$ cat src/rtl/booth_seq_mult.sv
// Radix-2 Booth sequential multiplier: one add/sub plus arithmetic shift per clock,
// WIDTH+1 steps on (WIDTH+1)-bit extended operands, valid/ready on both sides.
module booth_seq_mult #(
   parameter int unsigned WIDTH = 16
) (
   input  logic               clk,
   input  logic               rst,
   input  logic               in_valid,
   output logic               in_ready,
   input  logic [WIDTH-1:0]   m,
   input  logic [WIDTH-1:0]   q,
   input  logic               signed_mode,
   output logic               out_valid,
   input  logic               out_ready,
   output logic [2*WIDTH-1:0] out
);

   localparam int unsigned CntW = $clog2(WIDTH + 2);

   typedef enum logic [1:0] {StIdle, StBusy, StDone} state_e;

   state_e             r_state;
   logic [WIDTH:0]     r_m;
   logic [WIDTH:0]     r_acc;
   logic [WIDTH:0]     r_q;
   logic               r_qm1;
   logic [CntW-1:0]    r_cnt;
   logic               r_in_ready;
   logic               r_out_valid;
   logic [2*WIDTH-1:0] r_out;

   logic [WIDTH:0]     w_m_ext;
   logic [WIDTH:0]     w_q_ext;
   logic [WIDTH:0]     w_sum;
   logic [2*WIDTH+1:0] w_shift;
   logic               w_last;

   always_comb begin
      w_m_ext = {signed_mode & m[WIDTH-1], m};
      w_q_ext = {signed_mode & q[WIDTH-1], q};
      case ({r_q[0], r_qm1})
         2'b01:   w_sum = r_acc + r_m;
         2'b10:   w_sum = r_acc - r_m;
         default: w_sum = r_acc;
      endcase
      // {acc, Q} after the arithmetic right shift; Q(-1) takes the old Q0
      w_shift = {w_sum[WIDTH], w_sum, r_q[WIDTH:1]};
      w_last  = (r_cnt == CntW'(1));
   end

   always_ff @(posedge clk or negedge rst) begin
      if (!rst) begin
         r_state     <= StIdle;
         r_m         <= '0;
         r_acc       <= '0;
         r_q         <= '0;
         r_qm1       <= 1'b0;
         r_cnt       <= '0;
         r_in_ready  <= 1'b0;
         r_out_valid <= 1'b0;
         r_out       <= '0;
      end else begin
         case (r_state)
            StIdle: begin
               if (in_valid && r_in_ready) begin
                  r_m        <= w_m_ext;
                  r_q        <= w_q_ext;
                  r_acc      <= '0;
                  r_qm1      <= 1'b0;
                  r_cnt      <= CntW'(WIDTH + 1);
                  r_in_ready <= 1'b0;
                  r_state    <= StBusy;
               end else begin
                  r_in_ready <= 1'b1;
               end
            end
            StBusy: begin
               r_acc <= w_shift[2*WIDTH+1:WIDTH+1];
               r_q   <= w_shift[WIDTH:0];
               r_qm1 <= r_q[0];
               r_cnt <= r_cnt - 1'b1;
               // Final step: publish the product on the same edge that enters DONE
               if (w_last) begin
                  r_out       <= w_shift[2*WIDTH-1:0];
                  r_out_valid <= 1'b1;
                  r_state     <= StDone;
               end
            end
            StDone: begin
               if (out_ready) begin
                  r_out_valid <= 1'b0;
                  r_in_ready  <= 1'b1;
                  r_state     <= StIdle;
               end
            end
            default: r_state <= StIdle;
         endcase
      end
   end

   assign in_ready  = r_in_ready;
   assign out_valid = r_out_valid;
   assign out       = r_out;

endmodule

$ cat config.mk
export PLATFORM = ihp-sg13g2
export DESIGN_NAME = booth_seq_mult
export DESIGN_NICKNAME = d
export VERILOG_FILES = /design/src/rtl/booth_seq_mult.sv
export SDC_FILE = /design/constraint.sdc
export NUM_CORES = 1
export LEC_CHECK = 0
export BUFFER_PORTS_ARGS = -buffer_cell sg13g2_buf_2
export CAP_MARGIN = 20
export CORE_MARGIN = 20
export CORE_UTILIZATION = 29
export CTS_BUF_LIST = sg13g2_buf_4
export DETAILED_ROUTE_END_ITERATION = 10
export PLACE_DENSITY = 0.46
export SYNTH_ARGS = -nofsm -noshare
export SYNTH_HDL_FRONTEND = slang
export SYNTH_SLANG_ARGS = --single-unit
$ cat constraint.sdc
create_clock -name clk -period 2.5 [get_ports clk]
set_input_delay 0 -clock clk [delete_from_list [all_inputs] [get_ports clk]]
set_output_delay 0 -clock clk [all_outputs]
set_load 0.005 [all_outputs]
* Word level (Yosys, flattened, before mapping) *
Index checks and enable logic that the tools add are counted.
W data, S select, Z words.

word-level totals
  bits in registers = 93
  input bits = 37
  output and inout port bits = 34
  word-level logic and storage cells = 52

cells by class
  add/sub/neg operators = 3
  eq/ne operators = 8
  multiplexer cells = 19
  bitwise gates (word level) = 2
  reduce and logical (&&, ||, !) cells = 11

operator list
  kind                   number
  $pmux W17 S2           3
  $mux W17               2
  $add A17 B17 Y17       1
  $sub A17 B17 Y17       1
  $pmux W5 S2            1
  $reduce_and A2 Y1      4
  $mux W2                3
  $ne A2 B2 Y1 const B   3
  $pmux W1 S2            3
  $pmux W2 S3            1
  $reduce_and A3 Y1      2
  $reduce_bool A2 Y1     3
  $eq A5 B1 Y1 const B   1
  $mux W1                5
  $mux W5                1
  $sub A5 B1 Y5 const B  1
  $eq A2 B1 Y1 const B   2
  $eq A2 B2 Y1 const B   2
  $and A1 B1 Y1          2
  $logic_not A2 Y1       1
  $logic_and A1 B1 Y1    1

* Longest topological paths before layout *
Gate-level depths: netlist (run 1).

  depth in word-level cells = 3
  gate-level depth with buffers = 17
  depth with buffers taken out = 13

* Worst setup path before layout (run 1) *
Ideal clock, no wire load.

  kind = register to register
  start = register r_m[0]
  end = register r_out[31] (netlist: out[31])
  setup time = 0.128 ns
  data arrival time = 2.115 ns
  required time = 2.372 ns
  path slack = 0.256 ns
  cell stages (with the launch flop) = 15
  path buffers = 1
  period minus slack after synthesis = 2.244 ns
  cells stage by stage = dfrbpq_1 -> buf_8 -> or4_2 -> nor3_1 -> a21oi_1 -> xnor2_1 -> nand2b_1 -> or2_1 -> o21ai_1 -> and4_2 -> nor3_2 -> o21ai_1 -> mux2_1 -> xnor2_1 -> o21ai_1

between the ends
  cells in the longest elaborated chain, start to end = 2
  elaborated cells between the ends (all ways) = 3

ends and longest elaborated chain
  element                                                      line    text
  start, declared                                              23      logic [WIDTH:0] r_m;
  start signal, assigned                                       66      r_m <= w_m_ext;
  $sub A17 B17 Y17 / $add A17 B17 Y17 (equally long branches)  43, 42
  $pmux W17 S2 *                                               41      case ({r_q[0], r_qm1})
  end signal, assigned                                         84      r_out <= w_shift[2*WIDTH-1:0];
  end, declared                                                30      logic [2*WIDTH-1:0] r_out;

Mark *: on every way between the ends. The rest lies on a longest branch, timed or not.
A chain may end at the register's enable or synchronous reset.

* Final worst setup path (run 1) *
Same ends and word-level chain as after synthesis.

==> impl_results.md, run 1 <==
* Outcome: complete, but fails checks
* Failing checks: max-fanout violations
* CTS Buf Count at 17
* DRT iter0 DRCs at 203
* Worst Hold Class: in2reg
* Relative slew slack at 87.3%
* DRT Pass-1 Iters at 4
* Power per cell area at 645 mW/mm^2
* Area grow syn2layout at 14.5%
* Die height at 228 microns
* Worst path slowest cell: and4_2
* Num rows at 48
* CTS clk-pin slew, worst paths at 0.05 ns
* Setup WS post-layout at 0.164 ns
* Critical path's most frequent cell: o21ai_1
* Fin Setup TNS at 0 ns
* Hpwl dp at 16500 microns
* Netlist cell types at 38
* Avg Cell Area, Syn at 15.9 sq um
* Port bufs at 70
* Initial core utilization at 30.1%
* F_max at 0.428 GHz
* Num ports at 71
* Most common cell after layout, fill and taps aside: dfrbpq_1
* First-pass GRT wire length at 33300 microns
* Die ar. at 0.0519 sq mm
* Number of global-route vias before repair at 5034
* DP Area at 0.0107 sq mm
* CP required at 2.67 ns
* Tmin final at 2.34 ns
* Syn Inst Count at 643
* LEAKAGE at 1.45 uW
* Via count at 5013
* Share of cells above drive strength 1 at 14.7%
* Synth Net Count at 680
* Wl on Metal2 at 11000 microns
* Worst path arrival time at 2.50 ns
* Cell-by-cell trace of the critical path: nor4_2 -> buf_4 -> nand4_1 -> buf_2 -> buf_8 -> o21ai_1 -> a21o_1 -> nand3_1 -> nor2_2 -> and4_2 -> nor3_2 -> o21ai_1 -> mux2_1 -> xnor2_1 -> o21ai_1
* Post-Layout Inst Area at 0.0117 sq mm
* Synth area leader: dfrbpq_1
* Gr ovfl total at 0
* RSZ-0062 raised after global routing: yes
* Worst Path Max Fanout at 6
* Vias per cell at 6.21
* Non-Filler Instances at 807
* Final Hold Fails at 0
* Core Region at 0.0341 sq mm
* Fillers at 2255
* Peak supply drop at 7210 uV
* Endpoint class of the critical path: flip-flop
* Most frequent cells in the layout: dfrbpq_1 (89), o21ai_1 (88), buf_1 (85), nand2_1 (82), buf_2 (77)
* Routed WL at 21600 microns
* CTS Sinks at 92
* # H-tree levels at 4
* CTS tree: built
* Wire length on Metal4 at 463 microns
* Part of the cycle the worst path needs at 93.4%
* Die Wd at 228 microns
* Setup Viol. Count Final at 0
* Layout net count at 842
* DR WL/cell at 26.8 microns
* Max Slew Vio Count at 0
* Mapped Area at 0.0102 sq mm
* Buffer and inverter count on the worst path at 3
* Critical path type: reg2reg
* Pre-CTS setup slack at 0.0458 ns
* Total track usage at 5.53%
* Top delay family on crit path: simple AND/OR/NAND/NOR gates
* Largest net degree at the start of global routing at 17
* Max cap viols at 0
* Initial antenna violation count at 0
* Largest cells by area after synthesis: dfrbpq_1 (44%), o21ai_1 (7.8%), mux2_1 (6.4%), nand2_1 (5.8%), xnor2_1 (3.7%)
* Worst Tran Pin Value at 0.318 ns
* N_taps at 0
* Routed Antenna Nets at 0
* RePlAce Congestion at 0.520
* CTS root buffer: buf_4
* Synthesis-stage register bit count at 92
* Sequential area share after synthesis at 44.0%
* Worst Skew at 0.0117 ns
* Metal3 WL post-DR at 10100 microns
* Antenna diode count at 0
* Slowest cell delay on critical path at 0.22 ns
* Placed insts at 738
* Skew-Pair Late Insertion Delay at 0.30 ns
* Clk buf depth at 2
* Yosys top cell area share at 44.0%
* Synth Warn # at 1
* Setup crit start kind: flip-flop
* Max-fanout violation count at 1
* DRC at 0
-- cells in the mapped netlist --
cell type / number
dfrbpq_1: 92
buf_16: 1
nor2_1: 34
a21o_1: 9
buf_8: 14
or4_2: 1
nor4_2: 1
and4_2: 1
xnor2_1: 26
nor2b_1: 4
and2_1: 25
nand4_1: 13
dlygate4sd2_1: 2
inv_1: 24
and3_1: 4
or2_2: 1
nand2_1: 82
nor3_1: 11
nor4_1: 10
buf_1: 30
xor2_1: 10
or3_1: 1
mux2_2: 2
o21ai_1: 88
nor3_2: 3
a22oi_1: 11
a21oi_1: 38
nand3b_1: 2
nor2_2: 3
or2_1: 9
buf_4: 11
mux2_1: 36
a221oi_1: 5
or4_1: 2
nand3_1: 22
or3_2: 2
nand2b_1: 12
nand2_2: 1
-- layer usage --
layer   GRT usage (%)  up-vias  share of wire [%]
Metal5              0        -                  0
Metal4              0        0                2.1
Metal3           9.26       93                 47
Metal2           13.3     2329                 51
Metal1              -     2591                  -
-- worst paths after layout --
kind | startpoint | to | slack, ns | cells after the start
max | r_m[0] | out[31] | 0.16 | 15
min | m[5] | r_m[5] | 0.26 | 3
max reg2reg | r_m[0] | out[31] | 0.16 | 15
min reg2reg | out[18] | out[18] | 0.29 | 2
max in group asynchronous | rst | r_m[1] | 1.40 | 5
min in group asynchronous | rst | r_cnt[3] | 0.30 | 2
-- tightest hold or removal path, cell delays in order --
cell           delay (ns)
dlygate4sd3_1        0.35
buf_2                0.07
mux2_1               0.08
-- flip-flops by register name, summed over array words and instances (netlist names) --
register,cells
in_ready,1
r_m,17
r_state,2
r_cnt,5
r_qm1,1
r_acc,16
out,32
r_q,17
out_valid,1
-- final cells by class --
type / count / area [sq um] / share of cell area, %
multi-input cells: 469 / 4850 / 41.4
repair buffers: 201 / 1960 / 16.7
flip-flops and latches: 92 / 4510 / 38.5
clock inverters: 4 / 21.8 / 0.186
inverters: 24 / 131 / 1.12
clock buffers: 17 / 247 / 2.11
-- what timing repair did --
action	CTS	global route
hold buffers	37	0
gates resized for setup	0	14
setup endpoints to repair	0	9
hold endpoints to repair	42	0
setup buffers	0	11
-- power breakdown --
| part | total, uW | internal (uW) | switching, uW |
|---|---|---|---|
| combinational | 3620 | 1630 | 1990 |
| clock | 602 | 254 | 348 |
| sequential | 3340 | 2940 | 392 |
| total | 7560 | 4820 | 2730 |
-- kinds of logic (layout without fill, tap and decap cells) --
kind of cell	count (synthesis)	count (layout)	synth area share [%]
and+or+nand+nor	244	244	21.0
AOI/OAI and AO/OA	151	151	14.2
DFF	92	92	44.0
buffers and inverters	82	246	8.92
muxes	38	38	6.77
xor gates and xnor gates	36	36	5.11
-- through the flow --
stage,hold slack [ns],util [%],total power (uW)
6_report,0.264,34.4,7560
5_1_grt,0.220,34.4,8140
4_1_cts,0.236,34.0,7500
3_5_place_dp,0.191,31.4,6840
3_3_place_gp,0.195,31.4,6800
2_1_floorplan,0.0970,-,6070
(Power assumes the default switching activity.)
==> run 2, diff against run 1 <==
- BUFFER_PORTS_ARGS: -buffer_cell sg13g2_buf_2 -> not set
- DONT_BUFFER_PORTS: not set -> 1
- PLACE_DENSITY: 0.46 -> 0.44
==> run 2 against run 1 <==
  * The run still ends with max-fanout violations unresolved
  * Routed wire length down 3.0%
  * Fmax up 0.90%
  * Sequential share of layout area up 2.4 points
  * Hold slack worse by 0.24 ns
==> impl_results.md, run 2 (same netlist as run 1, synthesis figures left out) <==
* Outcome: complete, but fails checks (unchanged)
* Failing checks: max-fanout violations (unchanged)
* Core Region at 0.0341 sq mm (unchanged)
* Slowest cell delay on critical path at 0.26 ns (was 0.22 ns)
* CP required at 2.68 ns (was 2.67 ns)
* DP Area at 0.00990 sq mm (was 0.0107 sq mm)
* CTS tree: built (unchanged)
* Layout net count at 751 (was 842)
* Post-Layout Inst Area at 0.0110 sq mm (was 0.0117 sq mm)
* Initial antenna violation count at 0 (unchanged)
* Final Hold Fails at 0 (unchanged)
* Most frequent cells in the layout: o21ai_1 (88), dfrbpq_1 (86), nand2_1 (82), buf_1 (62), dlygate4sd3_1 (37) (was dfrbpq_1 (89), o21ai_1 (88), buf_1 (85), nand2_1 (82), buf_2 (77))
* RSZ-0062 raised after global routing: yes (unchanged)
* Max reg flops at 32 (unchanged)
* N_taps at 0 (unchanged)
* Die ar. at 0.0519 sq mm (unchanged)
* Initial core utilization at 30.1% (unchanged)
* Routed WL at 21000 microns (was 21600 microns)
* Setup Viol. Count Final at 0 (unchanged)
* Vias per cell at 6.56 (was 6.21)
* CTS root buffer: buf_4 (unchanged)
* Num rows at 48 (unchanged)
* CTS Buf Count at 17 (unchanged)
* Worst Tran Pin Value at 0.444 ns (was 0.318 ns)
* Setup crit start kind: flip-flop (unchanged)
* CTS Sinks at 92 (unchanged)
* Wl on Metal2 at 10700 microns (was 11000 microns)
* Hold WS at 0.0246 ns (was 0.264 ns)
* Hpwl dp at 15600 microns (was 16500 microns)
* Worst Setup SP: r_m[0] (unchanged)
* Largest net degree at the start of global routing at 93 (was 17)
* Number of global-route vias before repair at 4798 (was 5034)
* Buffer and inverter count on the worst path at 2 (was 3)
* Worst Skew at 0.0108 ns (was 0.0117 ns)
* Worst path depth at 15 (unchanged)
* DRT iter0 DRCs at 191 (was 203)
* Clk buf depth at 2 (unchanged)
* CTS clk-pin slew, worst paths at 0.05 ns (about the same)
* Worst Reg-to-Reg Cells at 15 (unchanged)
* Wire length on Metal4 at 296 microns (was 463 microns)
* Part of the cycle the worst path needs at 92.6% (was 93.4%)
* Worst Path Max Fanout at 8 (was 6)
* Min-Delay Path Depth at 3 (unchanged)
* Metal3 WL post-DR at 10000 microns (was 10100 microns)
* Relative slew slack at 82.3% (was 87.3%)
* Endpoint class of the critical path: flip-flop (unchanged)
* Gr ovfl total at 0 (unchanged)
* Worst path arrival time at 2.49 ns (was 2.50 ns)
* Via count at 4695 (was 5013)
* F_max at 0.432 GHz (was 0.428 GHz)
* Routed Antenna Nets at 0 (unchanged)
* R2R setup slack at 0.18 ns (was 0.16 ns)
* Antenna diode count at 0 (unchanged)
* RePlAce Congestion at 0.514 (was 0.520)
* First-pass GRT wire length at 32400 microns (was 33300 microns)
* Num ports at 71 (unchanged)
* Max Slew Vio Count at 0 (unchanged)
* Highest Signal Layer: Metal5 (was Metal4)
* Worst path slowest cell: and4_2 (unchanged)
* Most common cell after layout, fill and taps aside: o21ai_1 (was dfrbpq_1)
* Area grow syn2layout at 7.80% (was 14.5%)
* R2r startpoint: r_m[0] (unchanged)
* Max cap viols at 0 (unchanged)
* DR WL/cell at 29.3 microns (was 26.8 microns)
* Share of cells above drive strength 1 at 8.52% (was 14.7%)
* Hold Startpoint: in_valid (was m[5])
* Total track usage at 5.41% (was 5.53%)
* Port bufs at 0 (was 70)
* DRT Pass-1 Iters at 4 (unchanged)
* DRC at 0 (unchanged)
* Tmin final at 2.32 ns (was 2.34 ns)
* Critical path type: reg2reg (unchanged)
* Worst Hold Class: in2reg (unchanged)
* # H-tree levels at 4 (unchanged)
* Max-fanout violation count at 2 (was 1)
* Die Wd at 228 microns (unchanged)
* Skew-Pair Late Insertion Delay at 0.30 ns (about the same)
* Cell-by-cell trace of the critical path: nor4_2 -> buf_8 -> a21oi_1 -> a221oi_1 -> a22oi_1 -> a21oi_2 -> a21oi_1 -> o21ai_1 -> and4_2 -> nor3_2 -> o21ai_1 -> buf_1 -> a21o_1 -> mux2_1 -> nand4_1 (was nor4_2 -> buf_4 -> nand4_1 -> buf_2 -> buf_8 -> o21ai_1 -> a21o_1 -> nand3_1 -> nor2_2 -> and4_2 -> nor3_2 -> o21ai_1 -> mux2_1 -> xnor2_1 -> o21ai_1)
* Die height at 228 microns (unchanged)
* Top delay family on crit path: compound AO/OA/AOI/OAI gates (was simple AND/OR/NAND/NOR gates)
## run 2: cell count changes in the layout (fill, tap and decap cells not counted), sizes merged
cell	previous run	this run
buf	181	90
## run 2: through the flow
step / instances / setup TNS [ns] / util (%) / setup slack [ns]
global placement: 646 / 0 / 29.1 / 0.0709
detailed placement: 646 / 0 / 29.1 / 0.0147
floorplan: 643 / 0 / - / 0.256
finish: 716 / 0 / 32.4 / 0.185
CTS: 703 / 0 / 31.6 / 0.0134
global route: 716 / -0.173 / 32.4 / -0.0586
## run 2: what timing repair did
| action | 4_1_cts | 5_1_grt |
|---|---|---|
| setup buffers | 0 | 11 |
| hold endpoints to repair | 130 | 92 |
| pin swaps | 0 | 17 |
| resized for setup | 1 | 27 |
| setup endpoints to repair | 1 | 10 |
| hold buffers | 36 | 2 |
## run 2: layout make-up
| class | instances | area [sq um] |
|---|---|---|
| fillers | 2232 | 23000 |
| multi-input cells | 469 | 4890 |
| flip-flops and latches | 92 | 4520 |
| repair buffers | 110 | 1230 |
| clock buffers | 17 | 247 |
| inverters | 24 | 131 |
| clock inverters | 4 | 21.8 |
## run 2: worst reg2reg max path, stage by stage, from the launching register on
cell and delay, ns:
dfrbpq_2 0.21, nor4_2 0.18, buf_8 0.13, a21oi_1 0.09
a221oi_1 0.19, a22oi_1 0.17, a21oi_2 0.13, a21oi_1 0.09
o21ai_1 0.08, and4_2 0.26, nor3_2 0.05, o21ai_1 0.15
buf_1 0.12, a21o_1 0.13, mux2_1 0.16, nand4_1 0.04
## run 2: path summary, 6_finish.rpt
| path | endpoint |
|---|---|
| worst max-delay path | r_acc[15] |
| worst min-delay path | r_q[16] |
| min in group asynchronous | out_valid |
| max in group asynchronous | out[25] |
| worst min register to register | r_acc[8] |
| worst max register to register | r_acc[15] |
## run 2: per-layer routing
metal   up-vias  GRT usage, %
Metal5        -             0
Metal3       91          9.36
Metal2     2185          12.6
Metal1     2413             -
Metal4        6        0.0170
Power of run 2 is left out: the tool's default activity adds up to more than one toggle a clock period on the data nets, which glitch-free logic cannot reach.
==> run 3, diff against run 2 <==
- RECOVER_POWER: not set -> 50
==> run 3 against run 2 <==
  * The flow finishes with violations (max-capacitance violations, max-fanout violations)
  * Via count down 0.62%
  * Setup slack worse by 0.0031 ns
  * Hold slack better by 0.00080 ns
==> impl_results.md, run 3 (same netlist as run 1, synthesis figures left out) <==
* Outcome: complete, but fails checks (unchanged)
* Failing checks: max-capacitance violations, max-fanout violations (was max-fanout violations)
* Gr ovfl total at 0 (unchanged)
* Max-fanout violation count at 2 (unchanged)
* Endpoint class of the critical path: flip-flop (unchanged)
* F_max at 0.431 GHz (was 0.432 GHz)
* Initial core utilization at 30.1% (unchanged)
* Total track usage at 5.41% (unchanged)
* Worst Skew at 0.0108 ns (about the same)
* Vias per cell at 6.52 (was 6.56)
* Most common cell after layout, fill and taps aside: o21ai_1 (unchanged)
* Worst Tran Pin Value at 1.35 ns (was 0.444 ns)
* DRC at 0 (unchanged)
* Setup crit start kind: flip-flop (unchanged)
* Hold WS at 0.0254 ns (was 0.0246 ns)
* RePlAce Congestion at 0.514 (unchanged)
* Skew-Pair Late Insertion Delay at 0.30 ns (about the same)
* Initial antenna violation count at 0 (unchanged)
* CTS clk-pin slew, worst paths at 0.05 ns (about the same)
* Max Slew Vio Count at 0 (unchanged)
* Die ar. at 0.0519 sq mm (unchanged)
* Post-Layout Inst Area at 0.0110 sq mm (about the same)
* Port bufs at 0 (unchanged)
* CTS root buffer: buf_4 (unchanged)
* RSZ-0062 raised after global routing: yes (unchanged)
* # H-tree levels at 4 (unchanged)
* CTS Sinks at 92 (unchanged)
* Part of the cycle the worst path needs at 92.7% (was 92.6%)
* Setup Viol. Count Final at 0 (unchanged)
* Worst Path Max Fanout at 8 (unchanged)
* Antenna diode count at 0 (unchanged)
* Via count at 4666 (was 4695)
* DRT iter0 DRCs at 181 (was 191)
* Relative slew slack at 46.0% (was 82.3%)
* Num ports at 71 (unchanged)
* Worst Hold Class: in2reg (unchanged)
* Hpwl dp at 15600 microns (unchanged)
* CP required at 2.68 ns (about the same)
* Worst path slowest cell: and4_2 (unchanged)
* Core Region at 0.0341 sq mm (unchanged)
* Final Hold Fails at 0 (unchanged)
* Clk buf depth at 2 (unchanged)
* Die Wd at 228 microns (unchanged)
* Num rows at 48 (unchanged)
* Share of cells above drive strength 1 at 8.52% (unchanged)
* Cell-by-cell trace of the critical path: nor4_2 -> buf_8 -> a21oi_1 -> a221oi_1 -> a22oi_1 -> a21oi_2 -> a21oi_1 -> o21ai_1 -> and4_2 -> nor3_2 -> o21ai_1 -> buf_1 -> a21o_1 -> mux2_1 -> nand4_1 (unchanged)
* N_taps at 0 (unchanged)
* CTS tree: built (unchanged)
* First-pass GRT wire length at 32400 microns (unchanged)
* Routed WL at 21000 microns (about the same)
* DRT Pass-1 Iters at 4 (unchanged)
* Largest net degree at the start of global routing at 93 (unchanged)
* Critical path type: reg2reg (unchanged)
* Most frequent cells in the layout: o21ai_1 (88), dfrbpq_1 (86), nand2_1 (82), buf_1 (62), dlygate4sd3_1 (37) (unchanged)
* DR WL/cell at 29.3 microns (about the same)
* Die height at 228 microns (unchanged)
* Max reg flops at 32 (unchanged)
* CTS Buf Count at 17 (unchanged)
* DP Area at 0.00990 sq mm (unchanged)
* Number of global-route vias before repair at 4798 (unchanged)
* Tmin final at 2.32 ns (about the same)
* Area grow syn2layout at 7.45% (was 7.80%)
* Routed Antenna Nets at 0 (unchanged)
* Slowest cell delay on critical path at 0.26 ns (about the same)
* Max cap viols at 1 (was 0)
* Worst path arrival time at 2.50 ns (was 2.49 ns)
* Layout net count at 751 (unchanged)
run 3: changes by cell type in the layout (fill, tap and decap cells not counted):
cell / before / now
buf_16: 1 / 0
buf_2: 6 / 7
run 3: critical path, delay by kind of cell, from the launching register on:
kind,cells,cell delay [ns]
buffers and inverters,2,0.25
and+or+nand+nor,4,0.53
DFF,1,0.21
muxes,1,0.16
AOI/OAI and AO/OA,8,1.03
run 3: timing repair:
item	4_1_cts	5_1_grt
cloned	0	0
pin swaps	0	17
hold endpoints to repair	130	92
setup endpoints to repair	1	10
hold buffers	36	2
setup buffers	0	11
gates resized for setup	1	27
run 3: routing by layer:
layer	track usage (%)	up-vias	wire length, microns
Metal1	-	2411	-
Metal2	12.6	2186	10700
Metal3	9.36	69	10000
Metal4	0.0170	0	261
Metal5	0	-	0
run 3: area by class of cell:
class	instances	area (sq um)
clock buffers	17	247
clock inverters	4	21.8
fillers	2234	23100
inverters	24	131
multi-input cells	469	4890
flip-flops and latches	92	4520
repair buffers	110	1190
run 3: per-stage QoR:
stage / util (%) / TNS (ns) / std cells / setup slack (ns)
3_3_place_gp: 29.1 / 0 / 646 / 0.0709
4_1_cts: 31.6 / 0 / 703 / 0.0134
3_5_place_dp: 29.1 / 0 / 646 / 0.0147
5_1_grt: 32.3 / -0.173 / 716 / -0.0586
6_report: 32.3 / 0 / 716 / 0.182
2_1_floorplan: - / 0 / 643 / 0.256
run 3: path summary, 6_finish.rpt:
check	endpoint	slack, ns	cells after the start	startpoint
max in group asynchronous	out[25]	1.02	2	rst
hold / removal	r_q[16]	0.03	3	in_valid
min in group asynchronous	out_valid	1.40	2	rst
hold reg to reg	r_acc[8]	0.30	2	r_acc[8]
setup reg to reg	r_acc[15]	0.18	15	r_m[0]
setup / recovery	r_acc[15]	0.18	15	r_m[0]
Power of run 3 is left out for the same reason.
